## src/rtl/lsu_pkg.sv

```systemverilog
// Shared definitions for the load/store unit controller.
//   - funct3 width codes for loads and stores
//   - FSM state enum
//   - misalignment helper used at accept time
package lsu_pkg;

    localparam logic [2:0] F3_B  = 3'b000;
    localparam logic [2:0] F3_H  = 3'b001;
    localparam logic [2:0] F3_W  = 3'b010;
    localparam logic [2:0] F3_BU = 3'b100;
    localparam logic [2:0] F3_HU = 3'b101;

    typedef enum logic [1:0] {
        StIdle,
        StReq,
        StWait,
        StDone
    } state_e;

    // Stores with an unknown width code are flagged as misaligned so they never reach memory.
    // Loads with an unknown width code go through and extract to zero.
    function automatic logic is_misaligned(input logic       is_load,
                                           input logic [2:0] funct3,
                                           input logic [1:0] offset);
        logic mis;
        mis = 1'b0;
        if (is_load) begin
            if (funct3 == F3_W)                        mis = (offset != 2'b00);
            else if (funct3 == F3_H || funct3 == F3_HU) mis = offset[0];
        end else begin
            if (funct3 == F3_W)      mis = (offset != 2'b00);
            else if (funct3 == F3_H) mis = offset[0];
            else if (funct3 != F3_B) mis = 1'b1;
        end
        return mis;
    endfunction

endpackage

```

## src/rtl/load_align.sv

```systemverilog
// Load data extraction and extension (combinational).
//   data   : 32-bit word returned by the D-cache
//   funct3 : load width code
//   offset : byte offset within the word (addr[1:0])
//   result : aligned, sign/zero-extended load value (0 for unknown funct3)
module load_align
    import lsu_pkg::*;
(
    input  logic [31:0] data,
    input  logic [2:0]  funct3,
    input  logic [1:0]  offset,
    output logic [31:0] result
);

    logic [7:0]  byte_sel;
    logic [15:0] half_sel;

    always_comb begin
        case (offset)
            2'b00:   byte_sel = data[7:0];
            2'b01:   byte_sel = data[15:8];
            2'b10:   byte_sel = data[23:16];
            default: byte_sel = data[31:24];
        endcase
        half_sel = offset[1] ? data[31:16] : data[15:0];
    end

    always_comb begin
        result = 32'h0;
        case (funct3)
            F3_B:    result = {{24{byte_sel[7]}}, byte_sel};
            F3_H:    result = {{16{half_sel[15]}}, half_sel};
            F3_W:    result = data;
            F3_BU:   result = {24'h0, byte_sel};
            F3_HU:   result = {16'h0, half_sel};
            default: result = 32'h0;
        endcase
    end

endmodule

```

## src/rtl/lsu_ctrl.sv

```systemverilog
// Load/store unit controller: accepts one EX-stage memory op at a time, issues a D-cache
// request, aligns load data and produces a one-cycle writeback or misalignment pulse.
//   clk, rst_n                   : clock, async active-low reset
//   ex_*                         : EX-stage op (valid, load/store, funct3, addr, wdata, rd)
//   lsu_stall                    : holds the pipeline while an op is in flight
//   wb_valid/wb_rd/wb_data       : load writeback, one cycle in DONE
//   misalign_exc/exc_addr        : misaligned-access pulse and faulting address
//   mem_req/we/addr/wdata/be     : D-cache request, held stable until mem_ready
//   mem_ready/mem_rvalid/rdata   : D-cache handshake and load return
module lsu_ctrl
    import lsu_pkg::*;
#(
    parameter int unsigned DATA_WIDTH = 32
) (
    input  logic                  clk,
    input  logic                  rst_n,
    input  logic                  ex_valid,
    input  logic                  ex_is_load,
    input  logic                  ex_is_store,
    input  logic [2:0]            ex_funct3,
    input  logic [DATA_WIDTH-1:0] ex_addr,
    input  logic [DATA_WIDTH-1:0] ex_wdata,
    input  logic [4:0]            ex_rd,
    output logic                  lsu_stall,
    output logic                  wb_valid,
    output logic [4:0]            wb_rd,
    output logic [DATA_WIDTH-1:0] wb_data,
    output logic                  misalign_exc,
    output logic [DATA_WIDTH-1:0] exc_addr,
    output logic                  mem_req,
    output logic                  mem_we,
    output logic [DATA_WIDTH-1:0] mem_addr,
    output logic [DATA_WIDTH-1:0] mem_wdata,
    output logic [3:0]            mem_be,
    input  logic                  mem_ready,
    input  logic                  mem_rvalid,
    input  logic [DATA_WIDTH-1:0] mem_rdata
);

    state_e                state_q, state_d;
    logic [DATA_WIDTH-1:0] addr_q, addr_d;
    logic [DATA_WIDTH-1:0] wdata_q, wdata_d;
    logic [DATA_WIDTH-1:0] ldata_q, ldata_d;
    logic [2:0]            funct3_q, funct3_d;
    logic [4:0]            rd_q, rd_d;
    logic                  is_load_q, is_load_d;
    logic                  exc_q, exc_d;

    logic                  op;
    logic                  op_is_load;
    logic [DATA_WIDTH-1:0] aligned;

    // Load wins when both type flags are set.
    assign op         = ex_valid && (ex_is_load || ex_is_store);
    assign op_is_load = ex_is_load;

    load_align u_load_align (
        .data   (mem_rdata),
        .funct3 (funct3_q),
        .offset (addr_q[1:0]),
        .result (aligned)
    );

    always_ff @(posedge clk or negedge rst_n) begin
        if (!rst_n) begin
            state_q   <= StIdle;
            addr_q    <= '0;
            wdata_q   <= '0;
            ldata_q   <= '0;
            funct3_q  <= 3'b000;
            rd_q      <= 5'd0;
            is_load_q <= 1'b0;
            exc_q     <= 1'b0;
        end else begin
            state_q   <= state_d;
            addr_q    <= addr_d;
            wdata_q   <= wdata_d;
            ldata_q   <= ldata_d;
            funct3_q  <= funct3_d;
            rd_q      <= rd_d;
            is_load_q <= is_load_d;
            exc_q     <= exc_d;
        end
    end

    always_comb begin
        state_d      = state_q;
        addr_d       = addr_q;
        wdata_d      = wdata_q;
        ldata_d      = ldata_q;
        funct3_d     = funct3_q;
        rd_d         = rd_q;
        is_load_d    = is_load_q;
        exc_d        = exc_q;

        lsu_stall    = 1'b0;
        wb_valid     = 1'b0;
        wb_rd        = 5'd0;
        wb_data      = '0;
        misalign_exc = 1'b0;
        exc_addr     = '0;
        mem_req      = 1'b0;
        mem_we       = 1'b0;
        mem_addr     = '0;
        mem_wdata    = '0;
        mem_be       = 4'b0000;

        case (state_q)
            StIdle: begin
                if (op) begin
                    addr_d    = ex_addr;
                    wdata_d   = ex_wdata;
                    funct3_d  = ex_funct3;
                    rd_d      = ex_rd;
                    is_load_d = op_is_load;
                    exc_d     = is_misaligned(op_is_load, ex_funct3, ex_addr[1:0]);
                    lsu_stall = 1'b1;
                    state_d   = exc_d ? StDone : StReq;
                end
            end
            StReq: begin
                lsu_stall = 1'b1;
                mem_req   = 1'b1;
                mem_we    = !is_load_q;
                mem_addr  = {addr_q[DATA_WIDTH-1:2], 2'b00};
                if (is_load_q) begin
                    mem_be = 4'b1111;
                end else begin
                    case (funct3_q)
                        F3_B: begin
                            mem_be    = 4'b0001 << addr_q[1:0];
                            mem_wdata = {4{wdata_q[7:0]}};
                        end
                        F3_H: begin
                            mem_be    = 4'b0011 << addr_q[1:0];
                            mem_wdata = {2{wdata_q[15:0]}};
                        end
                        F3_W: begin
                            mem_be    = 4'b1111;
                            mem_wdata = wdata_q;
                        end
                        default: ;
                    endcase
                end
                if (mem_ready) state_d = is_load_q ? StWait : StDone;
            end
            StWait: begin
                lsu_stall = 1'b1;
                if (mem_rvalid) begin
                    ldata_d = aligned;
                    state_d = StDone;
                end
            end
            StDone: begin
                if (exc_q) begin
                    misalign_exc = 1'b1;
                    exc_addr     = addr_q;
                end else if (is_load_q) begin
                    wb_valid = 1'b1;
                    wb_rd    = rd_q;
                    wb_data  = ldata_q;
                end
                state_d = StIdle;
            end
            default: state_d = StIdle;
        endcase

        // Accept-time stall is combinational on ex_valid; keep it low while held in reset.
        if (!rst_n) lsu_stall = 1'b0;
    end

endmodule

```

## config.mk

```make
export PLATFORM = ihp-sg13g2
export DESIGN_NAME = lsu_ctrl
export DESIGN_NICKNAME = d
export VERILOG_FILES = /design/src/rtl/lsu_pkg.sv /design/src/rtl/load_align.sv /design/src/rtl/lsu_ctrl.sv
export SDC_FILE = /design/constraint.sdc
export NUM_CORES = 1
export LEC_CHECK = 0
export ABC_CLOCK_PERIOD_IN_PS = 1550
export BUFFER_PORTS_ARGS = -buffer_cell sg13g2_buf_2
export CAP_MARGIN = 20
export CORE_ASPECT_RATIO = 0.6
export CORE_MARGIN = 20
export CORE_UTILIZATION = 35
export CTS_CLUSTER_SIZE = 4
export DETAILED_ROUTE_END_ITERATION = 6
export PLACE_DENSITY = 0.63
export SYNTH_ARGS = -nofsm -noshare
export SYNTH_HDL_FRONTEND = slang
export SYNTH_SLANG_ARGS = --single-unit
```

## constraint.sdc

```tcl
create_clock -name clk -period 1.55 [get_ports clk]
set_clock_uncertainty 0.05 [all_clocks]
set_input_delay 0.0775 -clock clk [delete_from_list [all_inputs] [get_ports clk]]
set_output_delay 0.0775 -clock clk [all_outputs]
set_load 0.02 [all_outputs]
```

After elaboration in Yosys (flattened, before gate mapping)
Index checks and enable logic that the tools add are counted.

Equal/unequal tests: 15. Shift operators: 2. Muxes and demuxes: 42. Reductions and logical operators: 13.

Operators with widths (number): 2-to-1 mux 32 bit (8); case mux 32 bit (5 select lines) (1); case mux 32 bit (3 select lines) (1); case mux 8 bit (3 select lines) (1); 2-to-1 mux 1 bit (18); 2-to-1 mux 16 bit (1); 2-to-1 mux 5 bit (3); case mux 4 bit (3 select lines) (1); equality test 3 bit, second input constant (3); 2-to-1 mux 2 bit (4); 2-to-1 mux 4 bit (2); case mux 2 bit (4 select lines) (1); equality test 2 bit, second input constant (3); equality test 3 x 1 -> 1 bit, second input constant (2); equality test 3 x 2 -> 1 bit, second input constant (2); != test 2 bit, second input constant (3); equality test 2 x 1 -> 1 bit, second input constant (2); zero test 2 bit (2); AND reduction 2 bit (2); << shifter 1 x 2 -> 4 bit, first input constant (1); << shifter 2 x 2 -> 4 bit, first input constant (1); zero test 3 bit (1); AND reduction 3 bit (1); nonzero test 3 bit (1); other kinds (6) (7).

Flip-flop bits (word level): 108. Input port bits: 111. Output and inout bits: 142. Logic and storage cells: 80.

Depth between registers and ports, before layout
Gate-level depths: netlist of run 1.

Depth in word-level cells: 10. Gate-level depth with buffers: 9. Gate-level depth less buffers: 6.

By module
A second synthesis of run 1 with hierarchy kept.

Cell total of the unflattened synthesis: 620. Area, all modules: 11152.5 um2.

Modules (own cells, without submodules): lsu_ctrl (instances 1, cells an instance 501, area each 9846.5 um2, sequential area each 5290.8 um2); load_align (instances 1, cells an instance 119, area each 1306.0 um2, sequential area each 0.0 um2).

Worst setup path after synthesis of run 1
Ideal clock, no wire load.

Kind: register to output. From: register state_q[1]. To: output mem_wdata[10]. Arrival: 1047 ps. Data required time: 1422 ps. Slack: 376 ps. Cell stages (with the launch flop): 9. Path buffers: 3. Cell sequence: dfrbpq_1 > buf_8 > nand2b_1 > buf_4 > nor4_2 > nor2b_2 > buf_8 > a22oi_1 > inv_1.

Word-level cells in the longest chain between the ends: 2.

Ends and longest elaborated chain: from (decl) (RTL line lsu_ctrl.sv:40) `state_e state_q, state_d;`; from (signal assigned) (RTL line lsu_ctrl.sv:66) `state_q <= StIdle;`; from (signal assigned) (RTL line lsu_ctrl.sv:75) `state_q <= state_d;`; equality test 2 x 1 -> 1 bit (RTL line lsu_ctrl.sv:108) `case (state_q)`; 2-to-1 mux 32 bit (RTL line lsu_ctrl.sv:108); to (decl) (RTL line lsu_ctrl.sv:33) `output logic [DATA_WIDTH-1:0] mem_wdata,`.

No other way between the ends.

Worst setup path after layout of run 1
From: register state_q[1]. To: output mem_wdata[13].

Same word-level chain as after synthesis.

==> results.ini, run 1 <==
[routing]
wl_metal4_mm = 1.07
wl_mm = 31.8
dr.pass1.iters = 4
wire_per_inst_um = 31.1
ant_nets = 0
drcViolationCount = 0
drt-initial-drc-count = 261
metal3_wirelength_mm = 15.0
vias_per_cell = 5.73
wl_metal2_mm = 15.6
vias = 5848

[clock_tree]
clkSlewWorstSetupHoldPaths_ps = 30
cts_tree = done
numCtsBuffers = 17
clock_path_buffers = 2
clock_latency_ps = 300
h-tree-depth = 4
cts_root_buffer = buf_8
cts.sinks = 108

[global_route]
grt_remaining_overflow = 0
grt_pass1_wl_mm = 46.4
grt.total_usage_pct = 8.93
antenna_found_initial = 0
grt_pass1_vias = 6220
grt_max_degree = 17

[setup_path]
required_ps = 1420
crit_path_end_kind = primary output
crit_type = register to primary output
cp.arrival_ps = 1410
path_max_fanout = 4
startpoint_type = register

[logic_synthesis]
synth_top_area_share_pct = 50.6
synthTopCellsByArea = dfrbpq_1, mux2_1, and2_1, a22oi_1, nand2_1
ys_seq_elements = 108
synth-seq-area-share_pct = 50.6
postSynthAreaPerCell_um2 = 17.9
yosys.area_share.xor_xnor_pct = 0
synth_cell_types = 27
syn_area_um2 = 10400
synth_comb_area_leader = simple AND/OR/NAND/NOR gates
synth.largest_area_cell = dfrbpq_1
synth_compound_area_share_pct = 10.3
syn_inst = 583
ys_warn_count = 1
synthMuxAreaShare_pct = 15.6
synthSimpleGateAreaFrac_pct = 16.7

[pwr]
p_comb_share_pct = 32.3
clockPowerShare_pct = 18.5
power_switching_w = 0.00343
ir_worst_vdd_mv = 12.1
pwr_density_cell_nw_per_um2 = 795
swShare_pct = 26.9
sequentialPowerShare_pct = 49.3
leakagePower_nw = 941
p_int_w = 0.00931

[sta]
fin_crit_ps = 1540
rsz0062_at_grt = true
worst_pin_slew_ps = 413
setup_viol = 0
fmax_mhz = 650
period_share_pct = 99.3
max-slew-margin-rel_pct = 83.5
drv_fanout = 1
drv_slew = 0
hold_viol_final = 0

[floorplanning]
coreArea_um2 = 28600
start_util_pct = 36.5
die_w_um = 263
dieArea_um2 = 45700
tap_cells = 0
io_pins = 253
die_h_um = 174
row_count = 34

[placement]
placed_cell_area_um2 = 13000
gp_congestion = 0.610
dp_hpwl_mm = 24.7
io_buffers = 250

[final_layout]
synthToLayoutAreaGrowth_pct = 53.4
fillers = 1499
nets = 1130
antenna_cells = 0
postLayoutCellArea_um2 = 16000
drive_above_1_share_pct = 32.1
fin_util_pct = 56.0

[flow_run]
maxCapViolations = 0

[outcome]
violations = fanout limit
outcome = finished with violations

[worst_hold_path]
min_path_type = input pin to register

-- kinds of logic (layout without fill, tap and decap cells) --
family | Yosys count | after routing
compound gates | 100 | 100
buf+inv | 87 | 524
flops | 108 | 108
mux | 90 | 90
other cells | 1 | 2
simple gates | 197 | 197
-- per-layer routing --
metal | vias to the layer above | share of wire (%) | global-route usage, %
Metal1 | 2946 | - | -
Metal2 | 2746 | 49 | 20.8
Metal3 | 152 | 47 | 15.3
Metal4 | 4 | 3.4 | 0.170
Metal5 | - | 0.050 | 0
-- final cells by class --
type | instances | area, um2 | share of cell area (%)
tie cells | 2 | 14.5 | 0.0905
flip-flops and latches | 108 | 5290 | 33.0
clock buffers | 17 | 749 | 4.67
multi-input cells | 387 | 4490 | 28.0
clock inverters | 4 | 21.8 | 0.136
inverters | 38 | 230 | 1.44
repair buffers | 465 | 5230 | 32.7
-- layout by cell type (no fill, tap or decap), types with 2 or more instances in the layout --
cell           Yosys  layout
buf_1             23      68
nand2_1           32      32
tielo              1       2
mux2_1            90      90
buf_2             18     261
buf_8              3      24
dfrbpq_1         108     106
a21oi_1           12      10
dfrbpq_2           0       2
inv_1             37      35
buf_4              5       8
or2_1              2       2
nand3_1            6       6
a21oi_2            2       4
nor2_2             2       3
nand3b_1           2       2
inv_2              0       6
buf_16             0      16
o21ai_1           13      13
nand2b_1          13      13
and2_1           108     108
a221oi_1           9       9
a22oi_1           64      64
nor3_1             6       5
nor2b_1           14      14
nor2_1             8       7
dlygate4sd3_1      0     105
or3_1              2       2
-- synthesized netlist by cell type --
master    instances
nor2b_1          14
or3_1             2
buf_1            23
nor3_1            6
a221oi_1          9
buf_8             3
tielo             1
mux2_1           90
nand3_1           6
nor2_2            2
inv_4             1
nand2b_1         13
dfrbpq_1        108
nand2_1          32
or2_1             2
and2_1          108
a22oi_1          64
buf_2            18
nand3b_1          2
nor4_2            1
inv_1            37
nor2b_2           1
o21ai_1          13
nor2_1            8
a21oi_2           2
a21oi_1          12
buf_4             5
-- sequential cells by signal, indices dropped and copies added, names as in the netlist --
| register | cells |
|---|---|
| ldata_q | 32 |
| wdata_q | 32 |
| funct3_q | 3 |
| rd_q | 5 |
| exc_q | 1 |
| is_load_q | 1 |
| addr_q | 32 |
| state_q | 2 |
-- final timing paths --
check,slack [ps],start,end,depth (start not counted)
setup / recovery,10,state_q[1],mem_wdata[13],8
hold / removal,40,mem_rdata[13],ldata_q[13],3
setup reg to reg,90,state_q[0],funct3_q[1],6
hold reg to reg,250,ldata_q[8],ldata_q[8],2
max in group asynchronous,520,rst_n,addr_q[14],5
min in group asynchronous,320,rst_n,ldata_q[1],2
-- through the flow --
step | cells | hold WS (ps) | setup TNS, ps | total power [W] | setup WS, ps
2_1_floorplan | 584 | 123 | 0 | 0.00863 | 376
3_3_place_gp | 872 | 211 | 0 | 0.00997 | 118
3_5_place_dp | 873 | 210 | -6.63 | 0.00997 | -6.63
4_1_cts | 1014 | 0.404 | 0 | 0.0126 | 2.63
5_1_grt | 1021 | 30.3 | -1050 | 0.0133 | -75.0
6_report | 1021 | 39.3 | 0 | 0.0127 | 10.8
-- worst max-delay path: stages, from the launching register on --
cell	delay [ps]
dfrbpq_2	190
nand2b_1	80
buf_4	100
nor4_2	210
nor2b_2	200
buf_2	110
a22oi_1	80
inv_2	70
buf_8	80
-- power by group through the flow --
stage                     clock network (W)  registers [W]  logic (W)
after floorplan                           0        0.00598    0.00265
after global placement                    0        0.00630    0.00366
after detailed placement                  0        0.00630    0.00367
after CTS                           0.00240        0.00628    0.00394
after global routing                0.00250        0.00641    0.00443
final                               0.00235        0.00628    0.00411
-- what timing repair did --
action / 4_1_cts / 5_1_grt
hold buffers: 105 / 0
gates resized for setup: 12 / 30
pin swaps: 4 / 5
hold endpoints to repair: 106 / 0
setup buffers: 15 / 10
endpoints found under the setup margin: 69 / 72
(Power assumes the default switching activity.)
==> run 2, diff against run 1 <==
Settings changed: CORE_UTILIZATION 35 to 50, PLACE_DENSITY 0.63 to 0.85, SETUP_SLACK_MARGIN set to 0.02.
==> run 2 against run 1 <==
- the flow still finishes with violations (fanout limit)
- largest cell class unchanged
- highest routed layer unchanged
- register-to-register slack improved by 20 ps
- clock power about the same
- first-iteration DRC count increased by 140%
- worst setup slack got worse by 3.5 ps
==> results.ini, run 2 (same netlist as run 1, synthesis figures left out) <==
[outcome]
outcome = finished with violations
violations = fanout limit

[placement]
io_buffers = 250
placed_cell_area_um2 = 12800
gp_congestion = 0.630
dp_hpwl_mm = 24.2

[final_layout]
top_regs = addr_q: 32 flops, ldata_q: 32 flops, wdata_q: 32 flops
drive_above_1_share_pct = 31.6
synthToLayoutAreaGrowth_pct = 51.7
final_common_cell = buf_2
layout_common_cells = buf_2, and2_1, dfrbpq_1, dlygate4sd3_1, mux2_1
postLayoutCellArea_um2 = 15800
nets = 1122
antenna_cells = 0

[setup_path]
cp.arrival_ps = 1420
startpoint_type = register
required_ps = 1420
rr_endpoint = ldata_q[3]
path_max_fanout = 5
crit_type = register to primary output
crit_path_end_kind = primary output
ff2ff_path_depth = 7
reg2reg_slack_ps = 110
reg2reg_from = state_q[1]

[floorplanning]
dieArea_um2 = 34400
tap_cells = 0
die_h_um = 152
row_count = 28
io_pins = 253
coreArea_um2 = 19700
die_w_um = 227
start_util_pct = 53.0

[routing]
wire_per_inst_um = 33.4
vias = 6279
drt-initial-drc-count = 633
vias_per_cell = 6.20
wl_mm = 33.8
dr.pass1.iters = 4
ant_nets = 0
drcViolationCount = 0

[pwr]
pwr_density_cell_nw_per_um2 = 808
ir_worst_vdd_mv = 21.5
leakagePower_nw = 417
totalPowerFinal_w = 0.0128

[clock_tree]
cts.sinks = 108
numCtsBuffers = 17
cts_tree = done
h-tree-depth = 4
clock_latency_ps = 290
cts_root_buffer = buf_8
clock_path_buffers = 2
clkSlewWorstSetupHoldPaths_ps = 30

[sta]
fmax_mhz = 648
period_share_pct = 99.5
drv_fanout = 1
setup_viol = 0
drv_slew = 0
rsz0062_at_grt = true
max-slew-margin-rel_pct = 86.6
worst_pin_slew_ps = 336
fin_crit_ps = 1540
hold_viol_final = 0

[flow_run]
maxCapViolations = 0

[global_route]
grt_pass1_vias = 6388
grt_pass1_wl_mm = 48.7
grt.total_usage_pct = 12.4
antenna_found_initial = 0
grt_max_degree = 17
grt_remaining_overflow = 0

[worst_hold_path]
min_delay_path_depth = 3
worst_hold_path.endpoint = ldata_q[14]
min_path_type = input pin to register
worstHoldStart = mem_rdata[14]

## run 2: changes by cell type in the layout (fill, tap and decap cells not counted), moves of 3 or more
cell and change:
buf_1 +8, buf_8 -8, buf_4 -4, buf_2 -3, nor2_1 -3, nor2_2 +3
## run 2: how the worst max path moves through the flow
stage,start,end,cells after the start
3_5_place_dp,state_q[0],mem_wdata[19],8
6_report,state_q[1],mem_wdata[10],7
3_3_place_gp,state_q[0],mem_wdata[18],8
2_1_floorplan,state_q[1],mem_wdata[10],8
4_1_cts,state_q[1],mem_we,10
5_1_grt,state_q[1],mem_wdata[14],7
## run 2: through the flow
stage | hold slack [ps] | util [%] | setup TNS, ps | setup WS [ps] | cells
2_1_floorplan | 123 | - | 0 | 376 | 584
3_3_place_gp | 217 | 65.1 | 0 | 192 | 864
3_5_place_dp | 217 | 65.1 | 0 | 76.7 | 864
4_1_cts | 3.88 | 78.6 | 0 | 12.1 | 1001
5_1_grt | 18.7 | 80.4 | -466 | -58.6 | 1013
6_report | 24.1 | 80.4 | 0 | 7.37 | 1013
## run 2: layout make-up
class | count | area, um2
Sequential cell | 108 | 5290
Timing Repair Buffer | 457 | 5030
Multi-Input combinational cell | 387 | 4510
Fill cell | 697 | 3860
Clock buffer | 17 | 749
Inverter | 38 | 223
Clock inverter | 4 | 21.8
Tie cell | 2 | 14.5
## run 2: power by group
| group | switching [W] | internal, W | total (W) |
|---|---|---|---|
| clock network | 0.000784 | 0.00155 | 0.00234 |
| registers | 0.000689 | 0.00561 | 0.00630 |
| logic | 0.00210 | 0.00208 | 0.00418 |
## run 2: critical path, stage by stage (launching register included)
cell      delay [ps]
dfrbpq_2         190
nand2b_2         150
nor4_2           200
nor2b_2          220
buf_2            130
a22oi_1           80
inv_1             50
buf_2            110
## run 2: routing by layer
metal / up-vias / global-route usage, % / wire [um]
Metal1: 2929 / - / -
Metal2: 2990 / 30.4 / 16700
Metal3: 352 / 18.9 / 14300
Metal4: 8 / 1.81 / 2670
Metal5: - / 0 / 104
## run 2: timing repair
action	CTS	global route
endpoints found under the setup margin	57	89
endpoints found under the hold margin	104	0
hold buffers	103	0
pin swaps	2	8
cloned	0	0
gates resized for setup	18	36
setup buffers	13	15
==> run 3, diff against run 2 <==
Settings changed: BUFFER_PORTS_ARGS -buffer_cell sg13g2_buf_2 to -buffer_cell sg13g2_buf_1.
==> run 3 against run 2 <==
- highest routed layer is now Metal4
- final area shrank 3.8%
- non-clock buffer count shrank 10
- clock-buffer cell count is the same
- the flow still finishes with violations (fanout limit)
- largest cell class unchanged
- wire length shrank 5.2%
- critical path type unchanged
==> results.ini, run 3 (same netlist as run 1, synthesis figures left out) <==
[outcome]
outcome = finished with violations
violations = fanout limit

[sta]
hold_viol_final = 0
drv_slew = 0
rsz0062_at_grt = true
setup_ws_ps = 89.5
fin_crit_ps = 1460
period_share_pct = 94.2
tns_ps = 0
setup_viol = 0
drv_fanout = 1
max-slew-margin-rel_pct = 83.9
worst_pin_slew_ps = 405
fmax_mhz = 685

[setup_path]
reg2reg_from = state_q[0]
startpoint_type = register
crit_path_end_kind = primary output
required_ps = 1420
ff2ff_path_depth = 6
cp.arrival_ps = 1330
reg2reg_slack_ps = 90
worstSetupEndpoint = mem_wdata[31]
critPathLaunch = state_q[1]
path_max_fanout = 3
rr_endpoint = addr_q[30]
crit_type = register to primary output

[final_layout]
nets = 1112
drive_above_1_share_pct = 8.77
layout_common_cells = buf_1, and2_1, dfrbpq_1, dlygate4sd3_1, mux2_1
top_regs = addr_q: 32 flops, ldata_q: 32 flops, wdata_q: 32 flops
fillers = 746
final_common_cell = buf_1
postLayoutCellArea_um2 = 15200
synthToLayoutAreaGrowth_pct = 45.9
antenna_cells = 0

[worst_hold_path]
min_path_type = input pin to register
min_delay_path_depth = 3

[global_route]
grtUsagemetal3_pct = 19.4
grt.total_usage_pct = 12.2
metal4_usage_pct = 0.938
antenna_found_initial = 0
grt_pass1_wl_mm = 47.8
grt_max_degree = 17
grt_remaining_overflow = 0
top_usage_layer = Metal2
metal2_usage_pct = 29.6
grt_pass1_vias = 6357

[pwr]
leakagePower_nw = 428
ir_worst_vdd_mv = 19.2
totalPowerFinal_w = 0.0126
pwr_density_cell_nw_per_um2 = 825

[routing]
wl_metal4_mm = 2.04
drt-initial-drc-count = 430
wl_mm = 32.0
wl_metal2_mm = 15.7
metal3_wirelength_mm = 14.3
dr.pass1.iters = 4
vias = 6116
drcViolationCount = 0
vias_per_cell = 6.10
wire_per_inst_um = 31.9
ant_nets = 0

[placement]
placed_cell_area_um2 = 12400
dp_hpwl_mm = 22.2
gp_congestion = 0.634
place_ws_ps = 119
io_buffers = 250

[floorplanning]
start_util_pct = 53.0
die_w_um = 227
coreArea_um2 = 19700
row_count = 28
dieArea_um2 = 34400
die_h_um = 152
tap_cells = 0
io_pins = 253

[clock_tree]
h-tree-depth = 4
cts_tree = done
clock_latency_ps = 290
cts.sinks = 108
cts_root_buffer = buf_8
numCtsBuffers = 17
clock_path_buffers = 2
clkSlewWorstSetupHoldPaths_ps = 30

[flow_run]
maxCapViolations = 0

## run 3: cell count changes in the layout (fill, tap and decap cells not counted), sizes merged
cell         before  now
buf             371  363
dlygate4sd3     103  101
## run 3: worst min-delay path by stage
stage | startpoint | end | slack (ps)
3_5_place_dp | ex_addr[13] | addr_q[13] | 220
2_1_floorplan | rst_n | addr_q[0] | 120
5_1_grt | mem_rdata[7] | ldata_q[7] | 30
3_3_place_gp | ex_addr[12] | addr_q[12] | 220
4_1_cts | mem_rdata[13] | ldata_q[13] | 5
6_report | mem_rdata[13] | ldata_q[13] | 30
## run 3: what timing repair did
item,CTS,global route
gates resized for setup,25,39
hold endpoints to repair,101,0
hold buffers,101,0
endpoints found under the setup margin,91,95
setup buffers,12,7
pin swaps,2,5
## run 3: metrics by stage
step                      util, %  std cells  hold WS (ps)
after floorplan                 -        584           123
after global placement       63.0        865           215
after detailed placement     63.0        865           217
after CTS                    76.2        999          4.86
after global routing         77.3       1003          29.6
final                        77.3       1003          28.8
## run 3: cell type report
class                           instances  area [um2]  share of cell area, %
Clock buffer                           17         749                   4.92
Clock inverter                          4        21.8                  0.143
Inverter                               38         218                   1.43
Multi-Input combinational cell        387        4480                   29.4
Sequential cell                       108        5300                   34.7
Tie cell                                2        14.5                 0.0952
Timing Repair Buffer                  447        4460                   29.2
## run 3: per-layer routing
| layer | part of all wire [%] | vias to the layer above |
|---|---|---|
| Metal1 | - | 2917 |
| Metal2 | 49 | 2913 |
| Metal3 | 45 | 286 |
| Metal4 | 6.4 | 0 |
| Metal5 | 0 | - |
## run 3: worst max-delay path: stages (launching register included)
cell      delay, ps
dfrbpq_2        190
nand2b_2        140
inv_4            40
nand3_1         140
nor2_2          110
buf_8           100
buf_1            70
a22oi_1          70
inv_1            70
buf_2           120
## run 3: where the power goes
group	switching, W	internal [W]	total [W]
combinational	0.00200	0.00194	0.00394
clock	0.000793	0.00155	0.00235
sequential	0.000675	0.00561	0.00628
